==> config.mk <==
export PLATFORM = asap7
export DESIGN_NAME = oled_spi_byte_tx
export DESIGN_NICKNAME = d
export VERILOG_FILES = /design/src/rtl/oled_spi_byte_tx.sv
export SDC_FILE = /design/constraint.sdc
export NUM_CORES = 1
export LEC_CHECK = 0
export BUFFER_PORTS_ARGS = -buffer_cell BUFx2_ASAP7_75t_R
export CAP_MARGIN = 10
export CORE_MARGIN = 1.5
export CORE_UTILIZATION = 45
export CORNER = TC
export DETAILED_ROUTE_END_ITERATION = 8
export PLACE_DENSITY = 0.79
export SLEW_MARGIN = 25
export SYNTH_ARGS = -nofsm -noshare
export SYNTH_HDL_FRONTEND = slang
export SYNTH_SLANG_ARGS = --single-unit
==> constraint.sdc <==
# times in ps, capacitances in fF
create_clock -name clk -period 260 [get_ports clk]
set_clock_uncertainty 15 [all_clocks]
set_input_delay 65 -clock clk [delete_from_list [all_inputs] [get_ports clk]]
set_output_delay 65 -clock clk [all_outputs]
set_load 0.5 [all_outputs]
==> src/rtl/oled_spi_byte_tx.sv <==
// Byte-wide SPI mode-3 transmitter for the Pmod OLED: shifts one command/data
// byte out MSB-first, captures SDOUT, and pulses done when CS is released.
module oled_spi_byte_tx #(
    parameter int CLKS_PER_HALF = 4,
    parameter int GAP_CYCLES    = 2
) (
    input  logic       clk,
    input  logic       rst,
    input  logic       start,
    input  logic [7:0] data_in,
    input  logic       dc_in,
    output logic       busy,
    output logic       done,
    output logic [7:0] data_out,
    output logic       sclk,
    output logic       mosi,
    input  logic       miso,
    output logic       cs,
    output logic       dc
);

    localparam int HW = $clog2(CLKS_PER_HALF) + 1;
    localparam int GW = $clog2(GAP_CYCLES + 1) + 1;
    localparam logic [HW-1:0] HALF_LAST = HW'(CLKS_PER_HALF - 1);
    localparam logic [GW-1:0] GAP_LAST  = (GAP_CYCLES > 0) ? GW'(GAP_CYCLES - 1) : '0;

    typedef enum logic [1:0] {IDLE, SETUP, SHIFT, GAP} state_t;

    state_t        state;
    logic [HW-1:0] half_cnt;
    logic [GW-1:0] gap_cnt;
    logic [2:0]    bit_cnt;
    logic          last_bit;
    logic [7:0]    tx_sr;
    logic [7:0]    rx_sr;

    assign last_bit = (bit_cnt == 3'd0);

    // NOTE: every register, including the shift registers, is cleared by the
    // async reset so an aborted byte can never leak into the next transfer.
    always_ff @(posedge clk or posedge rst) begin
        if (rst) begin
            state    <= IDLE;
            half_cnt <= '0;
            gap_cnt  <= '0;
            bit_cnt  <= '0;
            tx_sr    <= '0;
            rx_sr    <= '0;
            busy     <= 1'b0;
            done     <= 1'b0;
            data_out <= '0;
            sclk     <= 1'b1;
            mosi     <= 1'b0;
            cs       <= 1'b1;
            dc       <= 1'b0;
        end else begin
            // NOTE: non-blocking assignments only; every output reads last
            // cycle's state, so the whole FSM updates atomically per edge.
            done <= 1'b0;
            case (state)
                IDLE: begin
                    if (start) begin
                        tx_sr    <= data_in;
                        dc       <= dc_in;
                        cs       <= 1'b0;
                        mosi     <= data_in[7];
                        sclk     <= 1'b1;
                        busy     <= 1'b1;
                        half_cnt <= HALF_LAST;
                        state    <= SETUP;
                    end
                end
                SETUP: begin
                    if (half_cnt == '0) begin
                        sclk     <= 1'b0;
                        bit_cnt  <= 3'd7;
                        half_cnt <= HALF_LAST;
                        state    <= SHIFT;
                    end else begin
                        half_cnt <= half_cnt - HW'(1);
                    end
                end
                SHIFT: begin
                    if (half_cnt != '0) begin
                        half_cnt <= half_cnt - HW'(1);
                    end else if (!sclk) begin
                        // rising SCLK edge: the slave's bit has been stable for the whole low phase
                        sclk     <= 1'b1;
                        rx_sr    <= {rx_sr[6:0], miso};
                        half_cnt <= HALF_LAST;
                    end else if (!last_bit) begin
                        sclk     <= 1'b0;
                        mosi     <= tx_sr[6];
                        tx_sr    <= {tx_sr[6:0], 1'b0};
                        bit_cnt  <= bit_cnt - 3'd1;
                        half_cnt <= HALF_LAST;
                    end else begin
                        cs       <= 1'b1;
                        done     <= 1'b1;
                        data_out <= rx_sr;
                        mosi     <= 1'b0;
                        if (GAP_CYCLES == 0) begin
                            busy  <= 1'b0;
                            state <= IDLE;
                        end else begin
                            gap_cnt <= GAP_LAST;
                            state   <= GAP;
                        end
                    end
                end
                GAP: begin
                    if (gap_cnt == '0) begin
                        busy  <= 1'b0;
                        state <= IDLE;
                    end else begin
                        gap_cnt <= gap_cnt - GW'(1);
                    end
                end
                default: state <= IDLE;
            endcase
        end
    end

endmodule
=== Word level (Yosys, flattened, before mapping) ===
Index checks and enable logic that the tools add are counted.
W data, S select, Z words.

* Register bits: 40
* Latch bits: 0
* Bits in writable memories: 0
* ROM bits: 0
* Output and inout port bits: 14
* Word-level logic and storage cells: 101
* Memories kept: 0

* Add/sub/neg operators: 3
* Multipliers: 0
* Div/mod/pow operators: 0
* $lt $le $gt $ge: 0
* Eq/ne operators: 12
* Shift-type cells: 0
* Muxes and demuxes: 49
* Bitwise operators: 2
* Reductions and logical operators: 22

{| class="wikitable"
|+ Operator list
! kind !! number
|-
| $mux W3 || 13
|-
| $mux W7 || 4
|-
| $reduce_and A5 Y1 || 4
|-
| $mux W1 || 17
|-
| $ne A2 B2 Y1 const B || 8
|-
| $pmux W7 S2 || 1
|-
| $mux W2 || 6
|-
| $pmux W3 S2 || 2
|-
| $reduce_and A4 Y1 || 3
|-
| $logic_not A3 Y1 || 3
|-
| $pmux W3 S3 || 1
|-
| $reduce_and A3 Y1 || 3
|-
| $sub A3 B1 Y3 const B || 3
|-
| $pmux W2 S4 || 1
|-
| $reduce_bool A2 Y1 || 4
|-
| $pmux W1 S2 || 3
|-
| $reduce_and A6 Y1 || 1
|-
| $reduce_bool A3 Y1 || 2
|-
| $eq A2 B2 Y1 const B || 2
|-
| $ne A4 B4 Y1 const B || 1
|-
| $pmux W1 S3 || 1
|-
| $eq A2 B1 Y1 const B || 1
|-
| $logic_not A2 Y1 || 1
|-
| $not A1 Y1 || 2
|-
| $reduce_and A2 Y1 || 1
|}

=== Longest topological paths before layout ===
Gate-level depths: netlist of the first run.

* Word-level depth: 5
* Mapped depth: 6
* Gate-level depth less buffers: 5

=== Least setup slack after synthesis of the first run ===
OpenSTA, ideal clock, no wires.

* Kind: reg-to-reg
* Start point: register half_cnt[1]
* End point: register cs
* Arrival time: 225.5 ps
* Path slack: 0.7 ps
* Cell stages (with the launch flop): 7
* Buffers on the path: 2
* Period minus slack after synthesis: 259.3 ps
* Path through: DFFASRHQNx1 BUFx12f NAND3x2 OR5x2 INVx5 BUFx12f OA21x2

* Word-level cells in the longest chain between the ends: 3

{| class="wikitable"
|+ Ends and longest elaborated chain
! item !! line !! source
|-
| start: declaration || 30 || <nowiki>logic [HW-1:0] half_cnt;</nowiki>
|-
| start signal: assignment || 80 || <nowiki>half_cnt <= half_cnt - HW'(1);</nowiki>
|-
| start signal: assignment || 85 || <nowiki>half_cnt <= half_cnt - HW'(1);</nowiki>
|-
| $reduce_bool A3 Y1 || 84 || <nowiki>if (half_cnt != '0) begin</nowiki>
|-
| $ne A2 B2 Y1 (no line) || -- ||
|-
| $reduce_and A5 Y1 (no line) || -- ||
|-
| end signal: assignment || 54 || <nowiki>cs <= 1'b1;</nowiki>
|-
| end signal: assignment || 65 || <nowiki>cs <= 1'b0;</nowiki>
|-
| end signal: assignment || 98 || <nowiki>cs <= 1'b1;</nowiki>
|-
| end: declaration || 18 || <nowiki>output logic cs,</nowiki>
|}

No other way between the ends.
A chain may end at the register's enable or synchronous reset.

=== Worst setup path after layout of the first run ===
* Start point: register sclk
* End point: output sclk

{| class="wikitable"
|+ RTL lines
! item !! line !! source
|-
| start: declaration || 15 || <nowiki>output logic sclk,</nowiki>
|-
| start signal: assignment || 52 || <nowiki>sclk <= 1'b1;</nowiki>
|-
| start signal: assignment || 67 || <nowiki>sclk <= 1'b1;</nowiki>
|-
| start signal: assignment || 75 || <nowiki>sclk <= 1'b0;</nowiki>
|}

No word-level cell between the ends.

==> results.md, run 1 <==
* Die Y at 11.4 um
* Measured slew at the worst slew-check pin at 71.2 ps
* Combinational share of power at 0.063
* Hold Path Sink: tx_sr[0]
* RePlAce Congestion at 0.531
* Top_reg_cell synth: DFFASRHQNx1
* Peak supply drop at 0.00222 V
* Reg2Reg Depth at 5
* GR Layer Usage M4 at 0.0233
* Simple logic cell fraction of the synthesized area at 0.161
* Worst r2r src: half_cnt[0]
* Cell family with most CP delay: flip-flops
* Adder-cell area share of the yosys netlist at 0
* Sequential share of power at 0.519
* Max cap viols at 0
* CTS H-tree depth at 2
* CP peak stage delay at 79 ps
* Mapped Area at 31.9 um^2
* DR WL/cell at 1.60 um
* CP startpoint kind: flip-flop
* Max clock buf depth at 2
* Fin util at 0.589
* Compound-Gate Fraction of Synth Area at 0.256
* Worst setup EP type: primary output
* Final worst path period share at 0.995
* Hold depth at 3
* Final Hold Viols at 0
* Status: completed
* Storage cell area at 15.2 um^2
* Largest net degree at the start of global routing at 24
* Post-synthesis register bit count at 40
* PortBufs at 26
* Core Region at 67.8 um^2
* Required time worst endpoint at 180 ps
* Post-Route WL at 594 um
* Total internal power at 0.143 mW
* Main combinational cell family by area after synthesis: compound AO/OA/AOI/OAI gates
* Yosys top cell by area: DFFASRHQNx1
* Asr flop ratio synth at 1.00
* Final count of negative-setup-slack endpoints at 0
* Post-DP HPWL at 448 um
* Grt total ovfl at 0
* GRT M3 Usage at 0.113
* Minimum clock period at 259 ps
* Antenna-violating nets left at 0
* Vias post-DR at 2289
* Total CTS buffers at 5
* Ranking of synthesized cells by area: DFFASRHQNx1 48%, OA21x2 7.4%, INVx1 4.8%, AOI21x1 4.8%, OA211x2 4.4%
* Pins Over Slew Limit at 0
* Net Sw Frac at 0.351
* M2 usage at 0.124
* Antenna fix cells at 0
* Avg Inst Size Synth at 0.148 um^2
* Crit path arrival time at 179 ps
* Worst reg2reg endpoint: tx_sr[4]
* Global-route wire length before repair at 991 um
* Post-layout power at 0.221 mW
* Initial core utilization at 0.470
* Worst Hold Launch: data_in[0]
* Hold Slack at 4.50 ps
* Clock power frac at 0.418
* F_max at 3860 MHz
* R2R Setup Slk at 2 ps
* Multi-input gate area at 13.6 um^2
* Power per standard cell area at 5540 nW/um^2
* First-pass DRT Iterations at 2
* CP Cell Sequence: INVx1 -> BUFx3
* Die area at 130 um^2
* Seq/Total Area, Yosys at 0.476
* TritonCTS clock tree: built
* Clock sink count at 40
* Vias in the first global route at 2090
* Max stage delay cell, worst path: DFFASRHQNx1
* Post-synthesis cell type count at 35
* RSZ-0062 raised after global routing: yes
* Root Driver: BUFx2
* Share of cells above drive strength 1 at 0.420
* Slew headroom at 0.778
* Switching pwr at 0.0777 mW
* Xor/xnor share of the synthesized area at 0.00503
* Layout Nets at 324
* Yosys top cell area share at 0.476
* Global Route Usage Sum at 0.0561
* Crit path buffers/inverters at 2
* Critical path class: reg -> out
* YS warnings at 1
* Iteration-0 DRC Markers at 34
* Reg clk slew, reported paths at 41 ps
* CP Max Fanout at 4
* Top Ports at 27
* Cts hold-fix bufs at 0
* Row cnt at 30
* Clock Latency Late Sink at 56 ps
* Area delta synth->final at 25.4%
* Die width at 11.4 um
* Vias/cell at 6.15
* Cells after Synth at 215
* Leakage power at 37.9 nW
* Fill count at 368
* HP Class: in -> reg
* GRT busiest layer: M2
* Post-route DRC at 0
worst max path at each step:
| stage | startpoint | to | slack (ps) | cells after the start |
|---|---|---|---|---|
| 2_1_floorplan | half_cnt[1] | cs | 0.7 | 6 |
| 3_3_place_gp | half_cnt[1] | data_out[3] | 0.5 | 5 |
| 3_5_place_dp | half_cnt[1] | data_out[2] | -3 | 5 |
| 4_1_cts | half_cnt[0] | tx_sr[4] | -2 | 5 |
| 5_1_grt | sclk | sclk | -6 | 2 |
| 6_report | sclk | sclk | 1 | 2 |
worst reg2reg max path, stage delays in order (launching register included):
cell	delay (ps)
DFFASRHQNx1	74
BUFx6f	24
NAND2x2	10
OR4x2	59
OAI21x1	34
AO21x2	27
sequential cells by signal (all words and copies together) (netlist names):
signal and flops:
done 1, busy 1, dc 1, gap_cnt 3, bit_cnt 3, half_cnt 3, mosi 1, rx_sr 8
tx_sr 7, sclk 1, cs 1, state 2, data_out 8
layout make-up:
| class | instances | area share |
|---|---|---|
| Tap cell | 60 | 0.0438 |
| Inverter | 37 | 0.0424 |
| Clock buffer | 5 | 0.00913 |
| Timing Repair inverter | 1 | 0.00219 |
| Multi-Input combinational cell | 126 | 0.340 |
| Timing Repair Buffer | 60 | 0.133 |
| Tie cell | 40 | 0.0438 |
| Sequential cell | 40 | 0.380 |
| Clock inverter | 3 | 0.00694 |
placed cells by master, fill, tap and decap left out, drive strengths merged, types with 3 or more instances in the layout:
| master | n |
|---|---|
| BUF | 65 |
| INV | 41 |
| DFFASRHQN | 40 |
| TIEHI | 40 |
| OA21 | 23 |
| AO21 | 15 |
| NAND2 | 14 |
| AOI21 | 13 |
| OA211 | 12 |
| AND2 | 11 |
| OR3 | 7 |
| OR4 | 6 |
| NOR2 | 4 |
| AND3 | 3 |
| NAND3 | 3 |
what timing repair did:
action	4_1_cts	5_1_grt
resized for setup	1	4
setup endpoints to repair	15	21
cloned	1	1
setup buffers	4	5
pin swaps	4	5
per-layer routing:
metal	wire, um	part of all wire
M2	215	0.36
M3	296	0.50
M4	71	0.12
M5	11	0.019
M6	0	0
M7	0	0
through the flow:
step           worst slack, ps  cells  instance area [um^2]  TNS [ps]
2_1_floorplan            0.680    254                  33.6         0
3_3_place_gp             0.464    353                  38.1         0
3_5_place_dp             -2.99    353                  38.1     -17.7
4_1_cts                  -2.32    366                  39.3     -8.34
5_1_grt                  -6.23    372                  39.9     -8.56
6_report                  1.21    372                  39.9         0
kinds of logic after synthesis:
family                 count (synthesis)
AND/OR/NAND/NOR                       52
other                                  1
flip-flops                            40
buffers and inverters                 49
AO/OA/AOI/OAI                         72
XOR/XNOR                               1
cells in the mapped netlist (2+ instances only):
cell / n
AND2x2: 11
AND3x1: 3
AO21x1: 12
AO21x2: 3
AOI21x1: 13
AOI221x1: 2
BUFx12f: 3
BUFx2: 8
DFFASRHQNx1: 40
INVx1: 35
NAND2x1: 13
NAND3x1: 2
NOR2x1: 4
OA211x2: 12
OA21x2: 23
OAI22x1: 2
OR2x2: 2
OR3x1: 7
OR4x1: 4
power groups by stage:
| stage | registers (mW) | clock network, mW | logic [mW] |
|---|---|---|---|
| 6_report | 0.115 | 0.0923 | 0.0139 |
| 5_1_grt | 0.115 | 0.0989 | 0.0150 |
| 4_1_cts | 0.115 | 0.0929 | 0.0137 |
| 3_5_place_dp | 0.119 | 0 | 0.0137 |
| 3_3_place_gp | 0.119 | 0 | 0.0136 |
| 2_1_floorplan | 0.119 | 0 | 0.00855 |
No activity file was read; power rests on OpenSTA's default activity.
==> inputs of run 2 (changes only) <==
- ABC_AREA: not set -> 1
- CORE_UTILIZATION: 45 -> 30
- PLACE_DENSITY: 0.79 -> 0.61
==> run 2 against run 1 <==
Effect of this change: area after synthesis is 7.6% higher; largest cell class is now multi-input gates; final cell count is 15% higher; non-clock buffer count is 4 higher; sequential power hardly changed; wire length is 2.2% lower; combinational power is 19% higher; critical endpoint is now bit_cnt[0]; hold slack better by 1.4 ps.
==> results.md, run 2 <==
* CTS H-tree depth at 2 (unchanged)
* Asr flop ratio synth at 1.00 (unchanged)
* Yosys top cell area share at 0.442 (-0.0336)
* Ranking of synthesized cells by area: DFFASRHQNx1 44%, NOR2x1 9.4%, NAND2x1 8.2%, INVx1 5.5%, OAI21x1 5.1%
* Yosys top cell by area: DFFASRHQNx1
* Clock sink count at 40 (unchanged)
* CP peak stage delay at 79 ps (about the same)
* Adder-cell area share of the yosys netlist at 0 (unchanged)
* Total CTS buffers at 5 (unchanged)
* Minimum clock period at 251 ps (-7.53 ps)
* Dpl cells at 417 (+18%)
* Top Ports at 27 (unchanged)
* TritonCTS clock tree: built
* Cts hold-fix bufs at 0 (unchanged)
* Vias in the first global route at 2128 (+1.8%)
* First-pass DRT Iterations at 3 (+1)
* PortBufs at 26 (unchanged)
* Layout Nets at 363 (+12%)
* CP startpoint kind: flip-flop
* Slew headroom at 0.728 (-0.0492)
* Share of cells above drive strength 1 at 0.308 (-0.112)
* CP Max Fanout at 7 (+3)
* Max stage delay cell, worst path: DFFASRHQNx1
* Crit. path cell count at 7 (+5)
* Final Hold Viols at 0 (unchanged)
* Grt total ovfl at 0 (unchanged)
* Status: completed
* Simple logic cell fraction of the synthesized area at 0.274 (+0.113)
* Root Driver: BUFx4
* Xor/xnor share of the synthesized area at 0 (-0.00503)
* HP Class: in -> async
* Avg Inst Size Synth at 0.138 um^2 (-7.1%)
* Critical path class: reg -> reg
* Top_reg_cell synth: DFFASRHQNx1
* Crit path buffers/inverters at 3 (+1)
* Antenna-violating nets left at 0 (unchanged)
* Post-synthesis cell type count at 26 (-26%)
* Initial core utilization at 0.306 (-0.164)
* Leakage power at 40.7 nW (+7.4%)
* Worst setup EP type: flip-flop
* RePlAce Congestion at 0.527 (-0.83%)
* Final count of negative-setup-slack endpoints at 0 (unchanged)
* Vias/cell at 5.23 (-15%)
* Post-route DRC at 0 (unchanged)
* Row cnt at 39 (+30%)
* Die width at 13.7 um (+20%)
* Post-synthesis register bit count at 40 (unchanged)
* Post-Route WL at 581 um (-2.2%)
* Area delta synth->final at 27.6%
* Main combinational cell family by area after synthesis: simple AND/OR/NAND/NOR gates
* Seq/Total Area, Yosys at 0.442 (-0.0336)
* Power per standard cell area at 5560 nW/um^2 (+0.44%)
* Crit path arrival time at 276 ps (+97 ps)
* Compound-Gate Fraction of Synth Area at 0.184 (-0.0721)
* DP Worst Slack at 2.84 ps (+5.83 ps)
* Die area at 187 um^2 (+44%)
* Clock Latency Late Sink at 57 ps (about the same)
* Cell family with most CP delay: flip-flops
* Final worst path period share at 0.966 (-0.0290)
* Mapped Area at 34.3 um^2 (+7.6%)
* Pins Over Slew Limit at 0 (unchanged)
* CP Cell Sequence: BUFx6f -> AND3x2 -> INVx2 -> OAI21x1 -> BUFx3 -> NAND3x1 -> NAND2x1
* Global-route wire length before repair at 983 um (-0.81%)
* Setup ws final at 8.74 ps (+7.53 ps)
* Required time worst endpoint at 285 ps (+105 ps)
* Most instantiated library cell after synthesis: INVx1
* Max clock buf depth at 2 (unchanged)
* Most frequent cells in the layout: 40 x DFFASRHQNx1, 40 x TIEHIx1, 39 x INVx1
* DR WL/cell at 1.35 um (-15%)
* Cells after Synth at 249 (+16%)
* YS warnings at 1 (unchanged)
* Measured slew at the worst slew-check pin at 86.9 ps (+15.7 ps)
* Post-DP HPWL at 481 um (+7.4%)
* RSZ-0062 raised after global routing: yes
* Global Route Usage Sum at 0.0391 (-0.0170)
* Post-Layout Cell Count at 429 (+15%)
* Final TNS setup at 0 ps (unchanged)
* Reg clk slew, reported paths at 24 ps (-16 ps)
* Vias post-DR at 2244 (-2.0%)
* Core Region at 112 um^2 (+65%)
* Reg2Reg Depth at 7 (+2)
* Iteration-0 DRC Markers at 35 (+2.9%)
* Peak supply drop at 0.00224 V (+0.86%)
* Antenna fix cells at 0 (unchanged)
* R2R Setup Slk at 9 ps (+7 ps)
* Largest net degree at the start of global routing at 17 (-29%)
* Largest regs: data_out (8), rx_sr (8), tx_sr (7)
* Die Y at 13.7 um (+20%)
* Synth cell count leaders: 43 x INVx1, 40 x DFFASRHQNx1, 37 x NOR2x1, 32 x NAND2x1, 15 x OAI21x1
* Max cap viols at 0 (unchanged)
* F_max at 3980 MHz (+3.0%)
run 2: where the power goes:
part	internal, mW	switching (mW)	total (mW)
Combinational	0.00580	0.0106	0.0165
Clock	0.0513	0.0631	0.114
Sequential	0.111	0.00109	0.112
run 2: logic make-up (layout without fill, tap and decap cells):
| kind of cell | Yosys count | count (layout) |
|---|---|---|
| flops | 40 | 40 |
| other cells | 1 | 40 |
| compound gates | 59 | 59 |
| simple gates | 95 | 95 |
| buf+inv | 54 | 117 |
run 2: worst reg2reg max path: stages, from the launching register on:
cell and delay, ps:
DFFASRHQNx1 79, BUFx6f 29, AND3x2 33, INVx2 12, OAI21x1 14, BUFx3 28, NAND3x1 12, NAND2x1 14
run 2: layout make-up:
cell class	instances	area, um^2
clock inverters	2	0.175
repair buffers	64	5.74
inverters	45	2.14
flip-flops and latches	40	15.2
fillers	572	68.3
well taps	78	2.27
multi-input cells	154	15.8
tie cells	40	1.75
clock buffers	6	0.685
run 2: routing by layer:
| layer | wire, um | track usage | vias to the layer above | part of all wire |
|---|---|---|---|---|
| M6 | 0 | 0 | 0 | 0 |
| M5 | 24 | 0.0165 | 0 | 0.041 |
| M1 | - | - | 927 | - |
| M2 | 246 | 0.0885 | 1228 | 0.42 |
| M3 | 279 | 0.0747 | 69 | 0.48 |
| M4 | 30 | 0.0122 | 20 | 0.052 |
| M7 | 0 | 0 | - | 0 |
run 2: path summary, 6_finish.rpt:
| check | from | to |
|---|---|---|
| setup / recovery | state[1] | bit_cnt[0] |
| hold / removal | rst | rx_sr[0] |
| setup reg to reg | state[1] | bit_cnt[0] |
| hold reg to reg | gap_cnt[2] | gap_cnt[2] |
| max in group asynchronous | rst | gap_cnt[0] |
| min in group clk | miso | rx_sr[0] |
run 2: what timing repair did:
action | CTS | global route
setup buffers | 0 | 4
setup endpoints to repair | 0 | 18
resized for setup | 0 | 6
run 2: metrics by stage:
stage / hold slack [ps] / util / area, um^2 / power (mW)
after global placement: 41.3 / 0.378 / 42.4 / 0.132
after CTS: 6.32 / 0.386 / 43.2 / 0.247
after floorplan: 38.6 / - / 36.1 / 0.126
final: 5.93 / 0.391 / 43.8 / 0.243
after global routing: 4.47 / 0.391 / 43.8 / 0.255
after detailed placement: 42.1 / 0.378 / 42.4 / 0.132
==> inputs of run 3 (changes only) <==
- ABC_AREA: 1 -> 0
==> run 3 against run 2 <==
Effect of this change: clock power is 17% lower; fmax is 1.1% lower; combinational power is 9.7% lower; setup slack worse by 2.7 ps; global-route usage is 0.33 points higher; sequential power hardly changed; first-iteration DRC count is 20% lower; die area is 5.5% lower; sequential share of layout area is 2.9 points higher; wire length is 1.7% higher; total power is 8.0% lower; largest cell class is now registers.
==> results.md, run 3 (same netlist as run 1, synthesis figures left out) <==
* Die Y at 13.3 um (-2.8%)
* Top Ports at 27 (unchanged)
* Final worst path period share at 0.977 (+0.0105)
* Final TNS setup at 0 ps (unchanged)
* Layout Nets at 325 (-10%)
* Reg2Reg Depth at 4 (-3)
* Row cnt at 37 (-5.1%)
* Setup crit start: bit_cnt[1]
* Die width at 13.3 um (-2.8%)
* Wire length on M3 at 298 um (+6.8%)
* R2R Setup Slk at 6 ps (-3 ps)
* Combinational share of power at 0.066 (-0.002)
* CTS H-tree depth at 2 (unchanged)
* Clock Latency Late Sink at 56 ps (about the same)
* Net Sw Frac at 0.356 (+0.0480)
* Required time worst endpoint at 300 ps (+15 ps)
* PortBufs at 26 (unchanged)
* Area delta synth->final at 26.6%
* WL M2 at 237 um (-3.7%)
* Antenna fix cells at 0 (unchanged)
* Post-Route WL at 591 um (+1.7%)
* Measured slew at the worst slew-check pin at 106 ps (+19.1 ps)
* Multi-input gate area at 13.6 um^2 (-14%)
* Post-route DRC at 0 (unchanged)
* Final Hold Viols at 0 (unchanged)
* Max cap viols at 0 (unchanged)
* CP peak stage delay at 78 ps (about the same)
* Leakage power at 37.3 nW (-8.4%)
* Minimum clock period at 254 ps (+2.73 ps)
* Power per standard cell area at 5550 nW/um^2 (-0.22%)
* Storage cell area at 15.2 um^2 (unchanged)
* Final count of negative-setup-slack endpoints at 0 (unchanged)
* Clock power frac at 0.421 (-0.050)
* CP Max Fanout at 4 (-3)
* Peak supply drop at 0.00206 V (-7.9%)
* Largest net degree at the start of global routing at 15 (-2)
* Worst reg2reg endpoint: half_cnt[0]
* Core Region at 102 um^2 (-8.5%)
* Most frequent cells in the layout: 40 x DFFASRHQNx1, 40 x TIEHIx1, 35 x INVx1
* Share of cells above drive strength 1 at 0.425 (+0.117)
* Crit path arrival time at 294 ps (+18 ps)
* Total internal power at 0.144 mW (-14%)
* F_max at 3940 MHz (-1.1%)
* RSZ-0062 raised after global routing: no
* Critical path class: reg -> reg
* Antenna-violating nets left at 0 (unchanged)
* Max clock buf depth at 2 (unchanged)
* Global Route Usage Sum at 0.0425 (+0.00332)
* Slew headroom at 0.669 (-0.0597)
* Cell family with most CP delay: simple AND/OR/NAND/NOR gates
* Dpl cells at 370 (-11%)
* Switching pwr at 0.0795 mW (+6.3%)
* Max stage delay cell, worst path: DFFASRHQNx1
* Crit path buffers/inverters at 0 (-3)
* Total CTS buffers at 5 (unchanged)
* Worst r2r src: bit_cnt[1]
* Root Driver: BUFx2
* Grt total ovfl at 0 (unchanged)
* Vias post-DR at 2197 (-2.1%)
* Hold Slack at 8.57 ps (+2.64 ps)
* Sequential share of power at 0.513 (+0.051)
* CP startpoint kind: flip-flop
* Fill count at 523 (-8.6%)
* Iteration-0 DRC Markers at 28 (-20%)
* Initial core utilization at 0.311 (+0.00480)
* Global-route wire length before repair at 1.01 mm (+2.5%)
* HP Class: in -> async
* Clock sink count at 40 (unchanged)
* Reg clk slew, reported paths at 42 ps (+18 ps)
* Vias/cell at 5.68 (+8.5%)
* RePlAce Congestion at 0.508 (-3.5%)
* Largest regs: data_out (8), rx_sr (8), tx_sr (7)
* Post-Layout Cell Count at 387 (-9.8%)
* Die area at 177 um^2 (-5.5%)
* CP Cell Sequence: NAND3x1 -> OR5x2 -> OA211x2 -> OA21x2
* Vias in the first global route at 2195 (+3.1%)
* DR WL/cell at 1.53 um (+13%)
* DR WL M4 at 39 um (+30%)
* Worst setup EP type: flip-flop
* Status: completed
* First-pass DRT Iterations at 4 (+1)
* Post-DP HPWL at 443 um (-7.8%)
* TritonCTS clock tree: built
* Pins Over Slew Limit at 0 (unchanged)
==> run 3: routing by layer <==
metal  share of wire  up-vias  GRT usage
M2              0.40     1216     0.0936
M5             0.025        0     0.0112
M3              0.50       83     0.0869
M6                 0        0          0
M4             0.066       20     0.0151
M7                 0        -          0
M1                 -      878          -
==> run 3: cell type report <==
type                            instances  share of cell area
Sequential cell                        40               0.376
Multi-Input combinational cell        126               0.338
Timing Repair Buffer                   61               0.130
Tap cell                               74              0.0535
Tie cell                               40              0.0434
Inverter                               37              0.0419
Clock buffer                            5             0.00904
Clock inverter                          3             0.00687
Timing Repair inverter                  1             0.00181
==> run 3: what timing repair did <==
item	CTS	global route
setup endpoints to repair	17	16
resized for setup	2	1
cloned	2	0
setup buffers	3	3
pin swaps	2	1
hold buffers	0	1
endpoints found under the hold margin	0	1
==> run 3: worst max path at each step <==
stage                  endpoint  slack [ps]  cells after the start
finish              half_cnt[0]           6                      4
global route        half_cnt[0]        0.03                      4
CTS                 half_cnt[0]           2                      5
detailed placement  data_out[2]          -6                      5
global placement    data_out[4]          -3                      5
floorplan                    cs         0.7                      6
==> run 3: stage by stage <==
stage          instance area, um^2  setup WS, ps   util  power [mW]
3_5_place_dp                  38.8         -5.88  0.379       0.134
5_1_grt                       40.3        0.0263  0.393       0.234
6_report                      40.3          6.01  0.393       0.224
4_1_cts                       39.9          2.04  0.390       0.226
2_1_floorplan                 33.6         0.680      -       0.128
3_3_place_gp                  38.8         -2.51  0.379       0.134
==> run 3: worst register-to-register path, stage delays in order (launching register included) <==
cell and delay (ps):
DFFASRHQNx1 78, NAND3x1 21, OR5x2 74, OA211x2 48
OA21x2 18
==> run 3: power groups by stage <==
stage,Clock (mW),Combinational [mW],Sequential (mW)
final,0.0941,0.0149,0.115
after global placement,0,0.0146,0.119
after detailed placement,0,0.0147,0.119
after global routing,0.103,0.0164,0.115
after floorplan,0,0.00855,0.119
after CTS,0.0968,0.0147,0.115
